--- src/rtl/parity_frame_pkg.sv ---
// Shared definitions for the parity frame transmitter and its receive-side peer.
package parity_frame_pkg;

    localparam int unsigned STATE_W = 3;

    typedef enum logic [STATE_W-1:0] {
        ST_IDLE   = 3'd0,
        ST_START  = 3'd1,
        ST_DATA   = 3'd2,
        ST_PARITY = 3'd3,
        ST_STOP   = 3'd4
    } state_e;

    // Clock cycles from handshake to the end of the stop bit.
    function automatic int unsigned frame_len(input int unsigned data_w,
                                              input int unsigned clks_per_bit);
        return (data_w + 3) * clks_per_bit;
    endfunction

    // Counter width for a modulus of n, never narrower than one bit.
    function automatic int unsigned cnt_width(input int unsigned n);
        return (n > 1) ? int'($clog2(n)) : 1;
    endfunction

endpackage

--- src/rtl/parity_frame_tx_acc.sv ---
// One-bit running-XOR parity accumulator, shared with the receive side.
module parity_acc (
    input  logic clk,
    input  logic rst,
    input  logic load,
    input  logic load_val,
    input  logic en,
    input  logic bit_in,
    output logic acc,
    output logic acc_nxt_c
);

    logic acc_q;
    logic acc_d;

    // Load has priority; otherwise fold one bit in through the XOR cell.
    always_comb begin
        acc_d = acc_q;
        if (load) begin
            acc_d = load_val;
        end else if (en) begin
            acc_d = acc_q ^ bit_in;
        end
    end

    // Accumulator register.
    always_ff @(posedge clk or posedge rst) begin
        if (rst) begin
            acc_q <= 1'b0;
        end else begin
            acc_q <= acc_d;
        end
    end

    assign acc       = acc_q;
    assign acc_nxt_c = acc_d;

endmodule

--- src/rtl/parity_frame_tx.sv ---
// LSB-first serial frame transmitter: start, data, running-XOR parity, stop.
module parity_frame_tx
    import parity_frame_pkg::*;
#(
    parameter int unsigned DATA_W       = 8,
    parameter int unsigned CLKS_PER_BIT = 4,
    parameter bit          ODD          = 1'b0
) (
    input  logic              clk,
    input  logic              rst,
    input  logic [DATA_W-1:0] in_data,
    input  logic              in_valid,
    output logic              in_ready,
    output logic              out,
    output logic              busy,
    output logic              parity
);

    localparam int unsigned BIT_W  = cnt_width(DATA_W);
    localparam int unsigned BAUD_W = cnt_width(CLKS_PER_BIT);
    localparam logic [BIT_W-1:0]  BIT_LAST  = BIT_W'(DATA_W - 1);
    localparam logic [BAUD_W-1:0] BAUD_LAST = BAUD_W'(CLKS_PER_BIT - 1);

    state_e              state_q, state_d;
    logic [BAUD_W-1:0]   baud_q, baud_d;
    logic [BIT_W-1:0]    bit_q, bit_d;
    logic [DATA_W-1:0]   shift_q, shift_d;
    logic                out_q, out_d;
    logic                busy_q, busy_d;
    logic                in_ready_q, in_ready_d;
    logic                acc_load, acc_en, acc_q, acc_nxt;
    logic                baud_last;

    assign baud_last = (baud_q == BAUD_LAST);

    parity_acc u_acc (
        .clk       (clk),
        .rst       (rst),
        .load      (acc_load),
        .load_val  (ODD),
        .en        (acc_en),
        .bit_in    (shift_q[0]),
        .acc       (acc_q),
        .acc_nxt_c (acc_nxt)
    );

    // State, counters, shift register and registered outputs.
    always_ff @(posedge clk or posedge rst) begin
        if (rst) begin
            state_q    <= ST_IDLE;
            baud_q     <= '0;
            bit_q      <= '0;
            shift_q    <= '0;
            out_q      <= 1'b1;
            busy_q     <= 1'b0;
            in_ready_q <= 1'b1;
        end else begin
            state_q    <= state_d;
            baud_q     <= baud_d;
            bit_q      <= bit_d;
            shift_q    <= shift_d;
            out_q      <= out_d;
            busy_q     <= busy_d;
            in_ready_q <= in_ready_d;
        end
    end

    // Next state, bit timing and data-path updates.
    always_comb begin
        state_d  = state_q;
        baud_d   = baud_q;
        bit_d    = bit_q;
        shift_d  = shift_q;
        acc_load = 1'b0;
        acc_en   = 1'b0;
        if (state_q != ST_IDLE) begin
            baud_d = baud_last ? '0 : baud_q + BAUD_W'(1);
        end
        case (state_q)
            ST_IDLE: begin
                if (in_valid) begin
                    shift_d  = in_data;
                    baud_d   = '0;
                    bit_d    = '0;
                    acc_load = 1'b1;
                    state_d  = ST_START;
                end
            end
            ST_START: begin
                if (baud_last) state_d = ST_DATA;
            end
            ST_DATA: begin
                if (baud_last) begin
                    acc_en  = 1'b1;
                    shift_d = shift_q >> 1;
                    bit_d   = bit_q + BIT_W'(1);
                    if (bit_q == BIT_LAST) begin
                        bit_d   = '0;
                        state_d = ST_PARITY;
                    end
                end
            end
            ST_PARITY: begin
                if (baud_last) state_d = ST_STOP;
            end
            ST_STOP: begin
                if (baud_last) state_d = ST_IDLE;
            end
            default: state_d = ST_IDLE;
        endcase
    end

    // Output values for the state being entered, so they register with it.
    always_comb begin
        out_d      = 1'b1;
        busy_d     = (state_d != ST_IDLE);
        in_ready_d = (state_d == ST_IDLE);
        case (state_d)
            ST_START:  out_d = 1'b0;
            ST_DATA:   out_d = shift_d[0];
            ST_PARITY: out_d = acc_nxt;
            default:   out_d = 1'b1;
        endcase
    end

    assign out      = out_q;
    assign busy     = busy_q;
    assign in_ready = in_ready_q;
    assign parity   = acc_q;

endmodule

--- config.mk ---
export PLATFORM = asap7
export DESIGN_NAME = parity_frame_tx
export DESIGN_NICKNAME = d
export VERILOG_FILES = /design/src/rtl/parity_frame_pkg.sv /design/src/rtl/parity_frame_tx_acc.sv /design/src/rtl/parity_frame_tx.sv
export SDC_FILE = /design/constraint.sdc
export NUM_CORES = 1
export LEC_CHECK = 0
export ABC_CLOCK_PERIOD_IN_PS = 440
export BUFFER_PORTS_ARGS = -buffer_cell BUFx3_ASAP7_75t_R
export CAP_MARGIN = 10
export CORE_MARGIN = 1.5
export CORE_UTILIZATION = 45
export CORNER = TC
export DETAILED_ROUTE_END_ITERATION = 10
export PLACE_DENSITY = 0.66
export SLEW_MARGIN = 20
export SYNTH_ARGS = -nofsm -noshare
export SYNTH_HDL_FRONTEND = slang
export SYNTH_SLANG_ARGS = --single-unit
--- constraint.sdc ---
# times in ps, capacitances in fF
create_clock -name clk -period 440 [get_ports clk]
set_input_delay 22 -clock clk [delete_from_list [all_inputs] [get_ports clk]]
set_output_delay 22 -clock clk [all_outputs]
set_load 0.5 [all_outputs]
* Word level (Yosys, flattened, before mapping) *
Index checks and enable logic that the tools add are counted.

storage, ports and cells
  word-level logic and storage cells = 54
  output and inout port bits = 4
  bits in registers = 20

cells by class
  bitwise operators = 1
  equality and inequality tests = 11
  mux-type cells = 25
  reduce and logical (&&, ||, !) cells = 6
  $add $sub $neg = 2

operator list
  operator             number
  $mux 3               9
  $mux 8               2
  $pmux 8 s2           1
  $pmux 3 s5           1
  $eq 3x2->1 const B   4
  $mux 2               4
  $eq 3x1->1 const B   2
  $eq 3x3->1 const B   2
  $logic_not 3->1      2
  $mux 1               6
  $pmux 3 s2           1
  $reduce_bool 3->1    2
  $ne 2x2->1 const B   2
  $add 3x1->3 const B  1
  $pmux 1 s3           1
  $reduce_and 3->1     1
  $add 2x1->2 const B  1
  $eq 2x2->1 const B   1
  $reduce_bool 2->1    1
  $xor 1x1->1          1

* Longest topological paths before layout *
Gate-level depths: netlist (run 1).

  word-level depth = 6
  gate-level depth with buffers = 6
  depth with buffers taken out = 4

* Cells and area by module *
A second synthesis (run 1) with hierarchy kept.

unflattened totals
  cells, all modules = 106
  area, all modules = 16.155 µm²

by module, submodules not included
  module           times used  cells an instance  area an instance (µm²)
  parity_frame_tx  1           98                 15.047
  parity_acc       1           8                  1.108

* Worst setup path before layout (run 1) *
OpenSTA, ideal clock, no wires.

  path kind = reg-to-reg
  start = register baud_q[1]
  end = register out_q, in the netlist out
  stages on the path, launching flop included = 6
  library setup time = 25.4 ps
  clock period less this slack = 242.2 ps
  arrival time = 216.8 ps
  path slack = 197.8 ps
  path through = DFFASRHQNx1 -> OR2x6 -> OR3x1 -> BUFx6f -> AO211x2 -> AOI22x1

between the ends
  cells in the longest elaborated chain, start to end = 6

ends and longest elaborated chain
  what                                                RTL line                source
  start: declaration                                  parity_frame_tx.sv:25   logic [BAUD_W-1:0] baud_q, baud_d;
  start signal: assignment                            parity_frame_tx.sv:59   baud_q <= baud_d;
  $eq 2x2->1 (*)                                      parity_frame_tx.sv:34   assign baud_last = (baud_q == BAUD_LAST);
  branches (longest 4 deep; another with $pmux 3 s5)  -
  $pmux 1 s3 (*)                                      parity_frame_tx.sv:118  case (state_d)
  via out_d                                           parity_frame_tx.sv:28   logic out_q, out_d;
  end signal: assignment                              parity_frame_tx.sv:62   out_q <= out_d;
  end: declaration                                    parity_frame_tx.sv:28

Mark *: on every way through the listed nets, which the timed path passes. The select of a mux whose other input is x is not followed.
A chain may end at the register's enable or synchronous reset.

* Worst setup path after layout (run 1) *
  start = register baud_q[0]
  end = register bit_q[1]

between the ends
  cells in the longest elaborated chain, start to end = 3

ends and longest elaborated chain
  what                               RTL line               source
  $eq 2x2->1                         parity_frame_tx.sv:34
  $ne 2x2->1 (no source line)        -
  $reduce_and 3->1 (no source line)  -
  end signal: assignment             parity_frame_tx.sv:60  bit_q <= bit_d;
  end: declaration                   parity_frame_tx.sv:26  logic [BIT_W-1:0] bit_q, bit_d;

Every way passes these cells.

==> results.md, run 1 <==
* CTS max path bufs at 2
* Finished Layout Cells at 185
* Fill count at 175
* WL/cell at 1.422 µm
* DP Wirelength at 198.5 µm
* Inst Count DP at 173
* Final Hold Fails at 0
* Worst hold margin at 3.352 ps
* Worst setup SP type: flip-flop
* End of the worst register-to-register path: bit_q[1]
* Peak Freq at 3463 MHz
* Via count at 1068
* Row Count at 21
* Worst path required time at 484 ps
* Pre-antenna DRT Iters at 3
* Clk_skew at 3.904 ps
* Largest net degree at the start of global routing at 21
* Root buf cell: BUFx2
* Register area share after synthesis at 47.02%
* Placed inst area at 18.85 µm²
* CP Capture Type: flip-flop
* WP data arrival at 332 ps
* Mapped Avg Cell Area at 0.1566 µm²
* I/O pin cnt at 15
* Slack of the worst reg-to-reg path at 151 ps
* Hold Path Origin: in_data[0]
* First-pass GRT wire length at 453 µm
* Post-Route WL at 263 µm
* Nets at 155
* # setup viols final at 0
* Reg2Reg Depth at 4
* Input/output buffers at 14
* DR DRC count at 0
* Max IR drop VDD at 2900 µV
* RSZ-0062 raised after global routing: false
* Post-Synthesis Cells at 103
* Post-synthesis cell type count at 30
* Total Routing Usage GR at 4.286%
* ANT cells at 0
* Max Cap Viol at 0
* Post-CTS Setup Inserts at 0
* Clock sinks at 20
* Placeable Area at 33.68 µm²
* Fin util at 58.87%
* WHS Endpoint: shift_q[0]
* WS Path Type: reg -> reg
* Cts bufs inserted at 3
* Vias/cell at 5.773
* #FFs+latches synth at 20
* Largest area contributor in the netlist: DFFASRHQNx1
* Setup TNS Final at 0 ps
* Worst-path clk slew at 35 ps
* Max FO, Critical Path at 12
* H-tree levels at 1
* Final Cell Area at 19.83 µm²
* Layout cell share with drive strength beyond 1 at 30.07%
* Initial core utilization at 47.88%
* Layout area overhead at 22.97%
* Synth Flop Type: DFFASRHQNx1
* Final ANT Viol Nets at 0
* Normalized max-slew margin at 46.19%
* Post-CTS Resized at 0
* Number of global-route vias before repair at 1013
* Synth async-reset ratio at 100.0%
* Grt total ovfl at 0
* Pleak at 11.99 nW
* Full die area at 80.75 µm²
* Tcrit/Tclk final at 65.63%
* Die X at 8.986 µm
* Worst-Skew Late Latency at 46 ps
* Worst min-delay path class: in -> reg
* Gpl congestion at 0.4662
* CTS tree: built
* Mapped Area at 16.13 µm²
* Slew Viols, Final at 0
* Post-CTS Hold Fix Bufs at 8
* Area contributors post-synth: DFFASRHQNx1 (47%), NOR2x1 (6.0%), AO221x1 (5.4%)
* Ys Warns at 1
* Initial DRC Count at 32
* Hold Crit Depth at 4
* Power per cell area at 13240 nW/µm²
* Result of the run: finished clean
* Die Height at 8.986 µm
* R2r startpoint: baud_q[0]
* Commonest cells after routing, fill and taps aside: DFFASRHQNx1 (20), TIEHIx1 (20), INVx1 (17), BUFx3 (14)
* Min cycle time layout at 288.8 ps
* Worst slew pin tran at 172.2 ps
* Post-synth top area share at 47.02%
[sequential cells by signal, indices dropped and copies added, names as in the netlist]
name	count
out	1
u_acc.acc	1
busy	1
bit_q	3
baud_q	2
in_ready	1
shift_q	8
state_q	3
[layout make-up]
cell class	count	area [µm²]	area share, %
multi-input cells	60	7.203	36.32
well taps	42	1.225	6.176
inverters	17	0.7436	3.750
tie cells	20	0.8748	4.412
repair buffers	22	1.808	9.118
flip-flops and latches	20	7.582	38.24
clock buffers	4	0.3937	1.985
[routing by layer]
layer	vias to the layer above	global-route usage (%)	wire (µm)
M1	411	-	-
M2	586	10.24	113
M3	63	8.010	116
M4	8	1.198	22
M5	0	1.514	11
M6	0	0	0
M7	-	0	0
[power by group]
| part | internal [mW] | switching (mW) |
|---|---|---|
| clock | 0.0147 | 0.0168 |
| combinational | 0.0630 | 0.0574 |
| sequential | 0.0835 | 0.0272 |
[worst max-delay path by stage]
stage,endpoint,startpoint,slack (ps),cells after the start
final,bit_q[1],baud_q[0],151,4
after global routing,bit_q[1],baud_q[0],143,4
after CTS,bit_q[1],baud_q[0],152,4
after detailed placement,bit_q[1],baud_q[0],157,4
after global placement,bit_q[1],baud_q[0],161,4
after floorplan,out,baud_q[1],198,5
[synthesized netlist by cell type (2+ instances only)]
master,number
OA211x2,3
NOR2x1,11
AO32x1,2
NOR3x1,3
AND2x2,4
AO221x1,6
AO211x2,2
XNOR2x2,2
NAND2x1,3
OR3x1,3
BUFx2,2
OAI21x1,2
DFFASRHQNx1,20
INVx1,17
BUFx6f,2
AO21x1,5
AND4x1,3
[metrics by stage]
| stage | worst slack, ps | total power, mW |
|---|---|---|
| 2_1_floorplan | 197.8 | 0.2190 |
| 3_3_place_gp | 160.6 | 0.2300 |
| 3_5_place_dp | 156.7 | 0.2318 |
| 4_1_cts | 151.8 | 0.2632 |
| 5_1_grt | 143.1 | 0.2720 |
| 6_report | 151.2 | 0.2626 |
[cell families (layout without fill, tap and decap cells)]
logic type      Yosys count  in the layout  share of synthesized area, %
other cells               1             20                        0.2712
flops                    20             20                         47.02
compound gates           25             25                         20.61
buf+inv                  22             43                         8.047
xor+xnor                  3              3                         2.984
simple gates             32             32                         21.07
[critical path, stage by stage, from the launching register on]
cell and delay, ps:
DFFASRHQNx1 91, OR2x6 42, OR3x1 69, AND2x2 49
AO32x1 33
No activity file was read; power rests on OpenSTA's default activity.
==> inputs of run 2 (changes only) <==
- ABC_CLOCK_PERIOD_IN_PS: 440 -> 240
- PLACE_DENSITY: 0.66 -> 0.68
- clock period: 440 -> 240 ps (I/O delays scaled with it)
==> run 2 against run 1 <==
Net effect: worst hold slack got worse by 1.6 ps; combinational power up 130%; wire length rose by 11%; sequential cell count did not move; utilization up 5.2 points.
==> results.md, run 2 (synthesis gave the netlist of run 1 again) <==
* Pre-antenna DRT Iters at 2
* Largest net degree at the start of global routing at 12
* Final Cell Area at 21.58 µm²
* Tcrit/Tclk final at 97.89%
* Slowest CP cell: DFFASRHQNx1
* CTS tree: built
* Clk pwr share at 10.8%
* Part of the power in registers at 36.5%
* Peak Freq at 4256 MHz
* Gpl congestion at 0.4764
* Slew Viols, Final at 0
* Placed inst area at 19.64 µm²
* Nets at 176
* Die X at 8.986 µm
* WS Path Type: reg -> reg
* CP Capture Type: flip-flop
* WL M2 at 115 µm
* Initial core utilization at 47.88%
* Normalized max-slew margin at 70.74%
* Max IR drop VDD at 5052 µV
* Clock sinks at 20
* Vias/cell at 5.558
* CTS max path bufs at 2
* Layout area overhead at 33.82%
* Worst-Skew Late Latency at 46 ps
* Comb pwr share at 52.7%
* Final Hold Fails at 0
* Worst path required time at 283 ps
* Total Routing Usage GR at 4.595%
* Layout cell share with drive strength beyond 1 at 39.02%
* Max Cap Viol at 0
* Setup TNS Final at 0 ps
* DP Wirelength at 216.3 µm
* Die Height at 8.986 µm
* Min cycle time layout at 234.9 ps
* Input/output buffers at 14
* Fill count at 194
* Crit-path cells: AND4x1, INVx1, AND2x2, AO32x1
* Finished Layout Cells at 206
* Pleak at 14.29 nW
* Max FO, Critical Path at 8
* Power per cell area at 24190 nW/µm²
* Via count at 1145
* Grt total ovfl at 0
* Result of the run: finished clean
* DR DRC count at 0
* RSZ-0062 raised after global routing: false
* WP data arrival at 278 ps
* Worst min-delay path class: in -> reg
* Slack of the worst reg-to-reg path at 5 ps
* First-pass GRT wire length at 469 µm
* Max reg flops at 8
* Initial DRC Count at 39
* Routed M4 length at 20 µm
* P_sw at 195.2 µW
* Row Count at 21
* Final ANT Viol Nets at 0
* Fin util at 64.07%
* Sw frac at 37.40%
* Inst Count DP at 182
* Most common cell after layout, fill and taps aside: BUFx3
* Int Pwr at 326.7 µW
* I/O pin cnt at 15
* Post-Route WL at 291 µm
* Placeable Area at 33.68 µm²
* Number of global-route vias before repair at 1108
* Most flops, register: shift_q
* Cts bufs inserted at 3
* Clk_skew at 4.034 ps
* Full die area at 80.75 µm²
* Worst setup SP type: flip-flop
* Commonest cells after routing, fill and taps aside: BUFx3 (26), DFFASRHQNx1 (20), TIEHIx1 (20), BUFx2 (19), INVx1 (17)
* Reg area at 7.582 µm²
* Top Registers: shift_q (8), bit_q (3), state_q (3)
* Worst slew pin tran at 93.63 ps
* M3 wire length at 141 µm
* ANT cells at 0
* WL/cell at 1.413 µm
* Multi-input gate area at 7.203 µm²
* Root buf cell: BUFx2
* Worst-path clk slew at 34 ps
* # setup viols final at 0
* H-tree levels at 1
* Worst path max stage delay at 84 ps
run 2: changes by cell type in the layout (fill, tap and decap cells not counted):
| cell | change |
|---|---|
| BUFx3 | +12 |
| BUFx2 | +8 |
| BUFx4f | +1 |
run 2: metrics by stage:
step / hold slack, ps / setup slack [ps] / power, mW
5_1_grt: 0.1915 / 0.7891 / 0.5397
3_3_place_gp: 32.54 / 8.859 / 0.4454
2_1_floorplan: 16.29 / -2.203 / 0.4014
4_1_cts: 0.06554 / 3.780 / 0.5142
6_report: 1.774 / 5.060 / 0.5219
3_5_place_dp: 33.33 / 4.859 / 0.4499
run 2: cell type report:
cell class | count | area share (%)
sequential | 20 | 35.14
timing repair buffer | 43 | 16.49
tie | 20 | 4.054
inverter | 17 | 3.446
tap | 42 | 5.676
multi-input combinational | 60 | 33.38
clock buffer | 4 | 1.824
run 2: final timing paths:
kind / to / cells after the start / startpoint
max reg2reg: bit_q[1] / 4 / state_q[0]
min in group asynchronous: busy / 4 / rst
max: bit_q[1] / 4 / state_q[0]
min: shift_q[2] / 3 / in_data[2]
min reg2reg: bit_q[2] / 2 / bit_q[2]
max in group asynchronous: shift_q[7] / 5 / rst
run 2: worst max-delay path: cells and delay by family (launching register included):
kind | cells | cell delay (ps)
simple gates | 2 | 89
buf+inv | 1 | 22
flops | 1 | 84
compound gates | 1 | 35
run 2: per-layer routing:
layer | GRT usage (%) | share of wire (%)
M2 | 9.916 | 40
M3 | 9.278 | 48
M4 | 1.250 | 6.9
M5 | 1.946 | 4.8
M6 | 0 | 0
M7 | 0 | 0
run 2: what timing repair did:
item                                    CTS  global route
hold endpoints to repair                 19             2
gates resized for setup                   0             1
gates cloned                              0             0
endpoints found under the setup margin    1             3
hold buffers                             14             2
setup buffers                             1             3
pin swaps                                 0             0
run 2: power groups by stage:
stage | Combinational (mW) | Sequential (mW) | Clock, mW
after CTS | 0.264 | 0.192 | 0.0585
after global routing | 0.287 | 0.193 | 0.0598
final | 0.275 | 0.190 | 0.0566
after global placement | 0.250 | 0.195 | 0
after detailed placement | 0.255 | 0.195 | 0
after floorplan | 0.213 | 0.189 | 0
==> inputs of run 3 (changes only) <==
- BUFFER_PORTS_ARGS: -buffer_cell BUFx3_ASAP7_75t_R -> unset
- CORE_UTILIZATION: 45 -> 54
- DONT_BUFFER_PORTS: unset -> 1
- PLACE_DENSITY: 0.68 -> 0.74
==> run 3 against run 2 <==
Net effect: the run now ends with hold timing unresolved; sequential cell count did not move; highest routed layer unchanged; die area shrank 11%; register-to-register slack barely moved; worst setup slack got worse by 0.53 ps; clock skew up 0.81 ps; design area is 4.7% lower; clock power rose by 2%; critical path depth is 1 higher.
==> results.md, run 3 (synthesis gave the netlist of run 1 again) <==
* Result of the run: complete, but fails checks
* Violated checks: hold timing
* Slew Viols, Final at 0
* Max FO, Critical Path at 7
* WL/cell at 1.554 µm
* Most common cell after layout, fill and taps aside: BUFx2
* Largest net degree at the start of global routing at 21
* Inst Count DP at 163
* Worst-path clk slew at 36 ps
* Part of the power in registers at 37.6%
* Peak Freq at 4247 MHz
* Clock sinks at 20
* RSZ-0062 raised after global routing: false
* Cts bufs inserted at 3
* Row Count at 19
* Post-CTS Resized at 0
* Number of global-route vias before repair at 1043
* Worst path required time at 270 ps
* Clk_skew at 4.844 ps
* Layout cell share with drive strength beyond 1 at 35.48%
* WP data arrival at 265 ps
* Die X at 8.464 µm
* DR DRC count at 0
* Pre-antenna DRT Iters at 4
* CTS tree: built
* Die Height at 8.464 µm
* Vias/cell at 6.016
* First-pass GRT wire length at 474 µm
* Tcrit/Tclk final at 98.11%
* Slack of the worst reg-to-reg path at 5 ps
* Int Pwr at 313.6 µW
* Pleak at 13.07 nW
* Root buf cell: BUFx2
* Worst setup SP type: flip-flop
* Sw frac at 38.29%
* Crit-path cells: NAND2x1, OR3x1, BUFx3, NOR2x1, AO221x1
* Most flops, register: shift_q
* Routed M4 length at 28 µm
* Placed inst area at 18.21 µm²
* Min cycle time layout at 235.5 ps
* Worst-Skew Late Latency at 47 ps
* Top Registers: shift_q (8), bit_q (3), state_q (3)
* Full die area at 71.64 µm²
* CP bufs+invs at 1
* Final ANT Viol Nets at 0
* Total Routing Usage GR at 5.296%
* Post-Route WL at 300 µm
* Via count at 1161
* Worst path max stage delay at 86 ps
* Clk pwr share at 11.4%
* Worst hold margin at -0.08115 ps
* Commonest cells after routing, fill and taps aside: BUFx2 (25), DFFASRHQNx1 (20), TIEHIx1 (20), INVx1 (17), BUFx3 (12)
* Initial DRC Count at 52
* Gpl congestion at 0.4927
* Final Cell Area at 20.56 µm²
* DP Wirelength at 215.4 µm
* CTS max path bufs at 2
* Layout area overhead at 27.49%
* M3 wire length at 151 µm
* Max Cap Viol at 0
* P_sw at 194.6 µW
* # setup viols final at 0
* H-tree levels at 1
* WS Path Type: reg -> reg
* Nets at 167
* Max reg flops at 8
* WL M2 at 110 µm
* Max IR drop VDD at 11730 µV
* Normalized max-slew margin at 45.79%
* Placeable Area at 27.70 µm²
* CP Capture Type: flip-flop
* ANT cells at 0
* Worst min-delay path class: in -> reg
* Grt total ovfl at 0
* Slowest CP cell: DFFASRHQNx1
* Input/output buffers at 0
* Worst slew pin tran at 173.5 ps
* Finished Layout Cells at 193
* I/O pin cnt at 15
* Power per cell area at 24720 nW/µm²
* CP delay by family, top: flip-flops
* Final Hold Fails at 1
* Comb pwr share at 51.0%
* Initial core utilization at 58.21%
## run 3: cell types whose count changed in the layout (fill, tap and decap cells not counted)
cell / change
BUFx4f: -1
BUFx3: -14
BUFx2: +6
## run 3: final cells by class
class	instances	area (µm²)
multi-input cells	60	7.203
fillers	138	7.144
clock buffers	4	0.3937
well taps	38	1.108
flip-flops and latches	20	7.582
inverters	17	0.7436
tie cells	20	0.8748
repair buffers	34	2.654
## run 3: power groups by stage
| stage | clock (mW) | sequential, mW | combinational (mW) |
|---|---|---|---|
| floorplan | 0 | 0.189 | 0.213 |
| global placement | 0 | 0.195 | 0.230 |
| detailed placement | 0 | 0.196 | 0.234 |
| CTS | 0.0572 | 0.193 | 0.242 |
| global route | 0.0595 | 0.194 | 0.271 |
| finish | 0.0579 | 0.191 | 0.259 |
## run 3: stage by stage
step	power, mW	setup TNS, ps	worst slack (ps)	utilization, %
floorplan	0.4014	-2.203	-2.203	-
global placement	0.4250	0	6.381	65.74
detailed placement	0.4301	0	3.393	65.74
CTS	0.4919	0	4.203	72.95
global route	0.5242	0	0.7323	74.21
finish	0.5083	0	4.532	74.21
## run 3: path summary, 6_finish.rpt
check	from	endpoint	depth (start not counted)
worst max-delay path	state_q[2]	shift_q[6]	5
worst min-delay path	in_valid	state_q[0]	3
max in group asynchronous	rst	in_ready	2
worst min register to register	shift_q[2]	shift_q[1]	2
min in group asynchronous	rst	busy	2
worst max register to register	state_q[2]	shift_q[6]	5
## run 3: timing repair
item                                    CTS  global route
hold buffers                             22             0
setup buffers                             0             4
endpoints found under the setup margin    0             7
hold endpoints to repair                 29             0
## run 3: routing by layer
layer	vias to the layer above	part of all wire (%)	track usage, %
M7	-	0	0
M3	88	50	10.64
M4	9	9.3	1.597
M6	0	0	0
M5	0	3.3	1.502
M2	629	37	12.07
M1	435	-	-
## run 3: worst reg2reg max path: stages, from the launching register on
cell and delay, ps:
DFFASRHQNx1 86, NAND2x1 19, OR3x1 44, BUFx3 34, NOR2x1 13, AO221x1 21
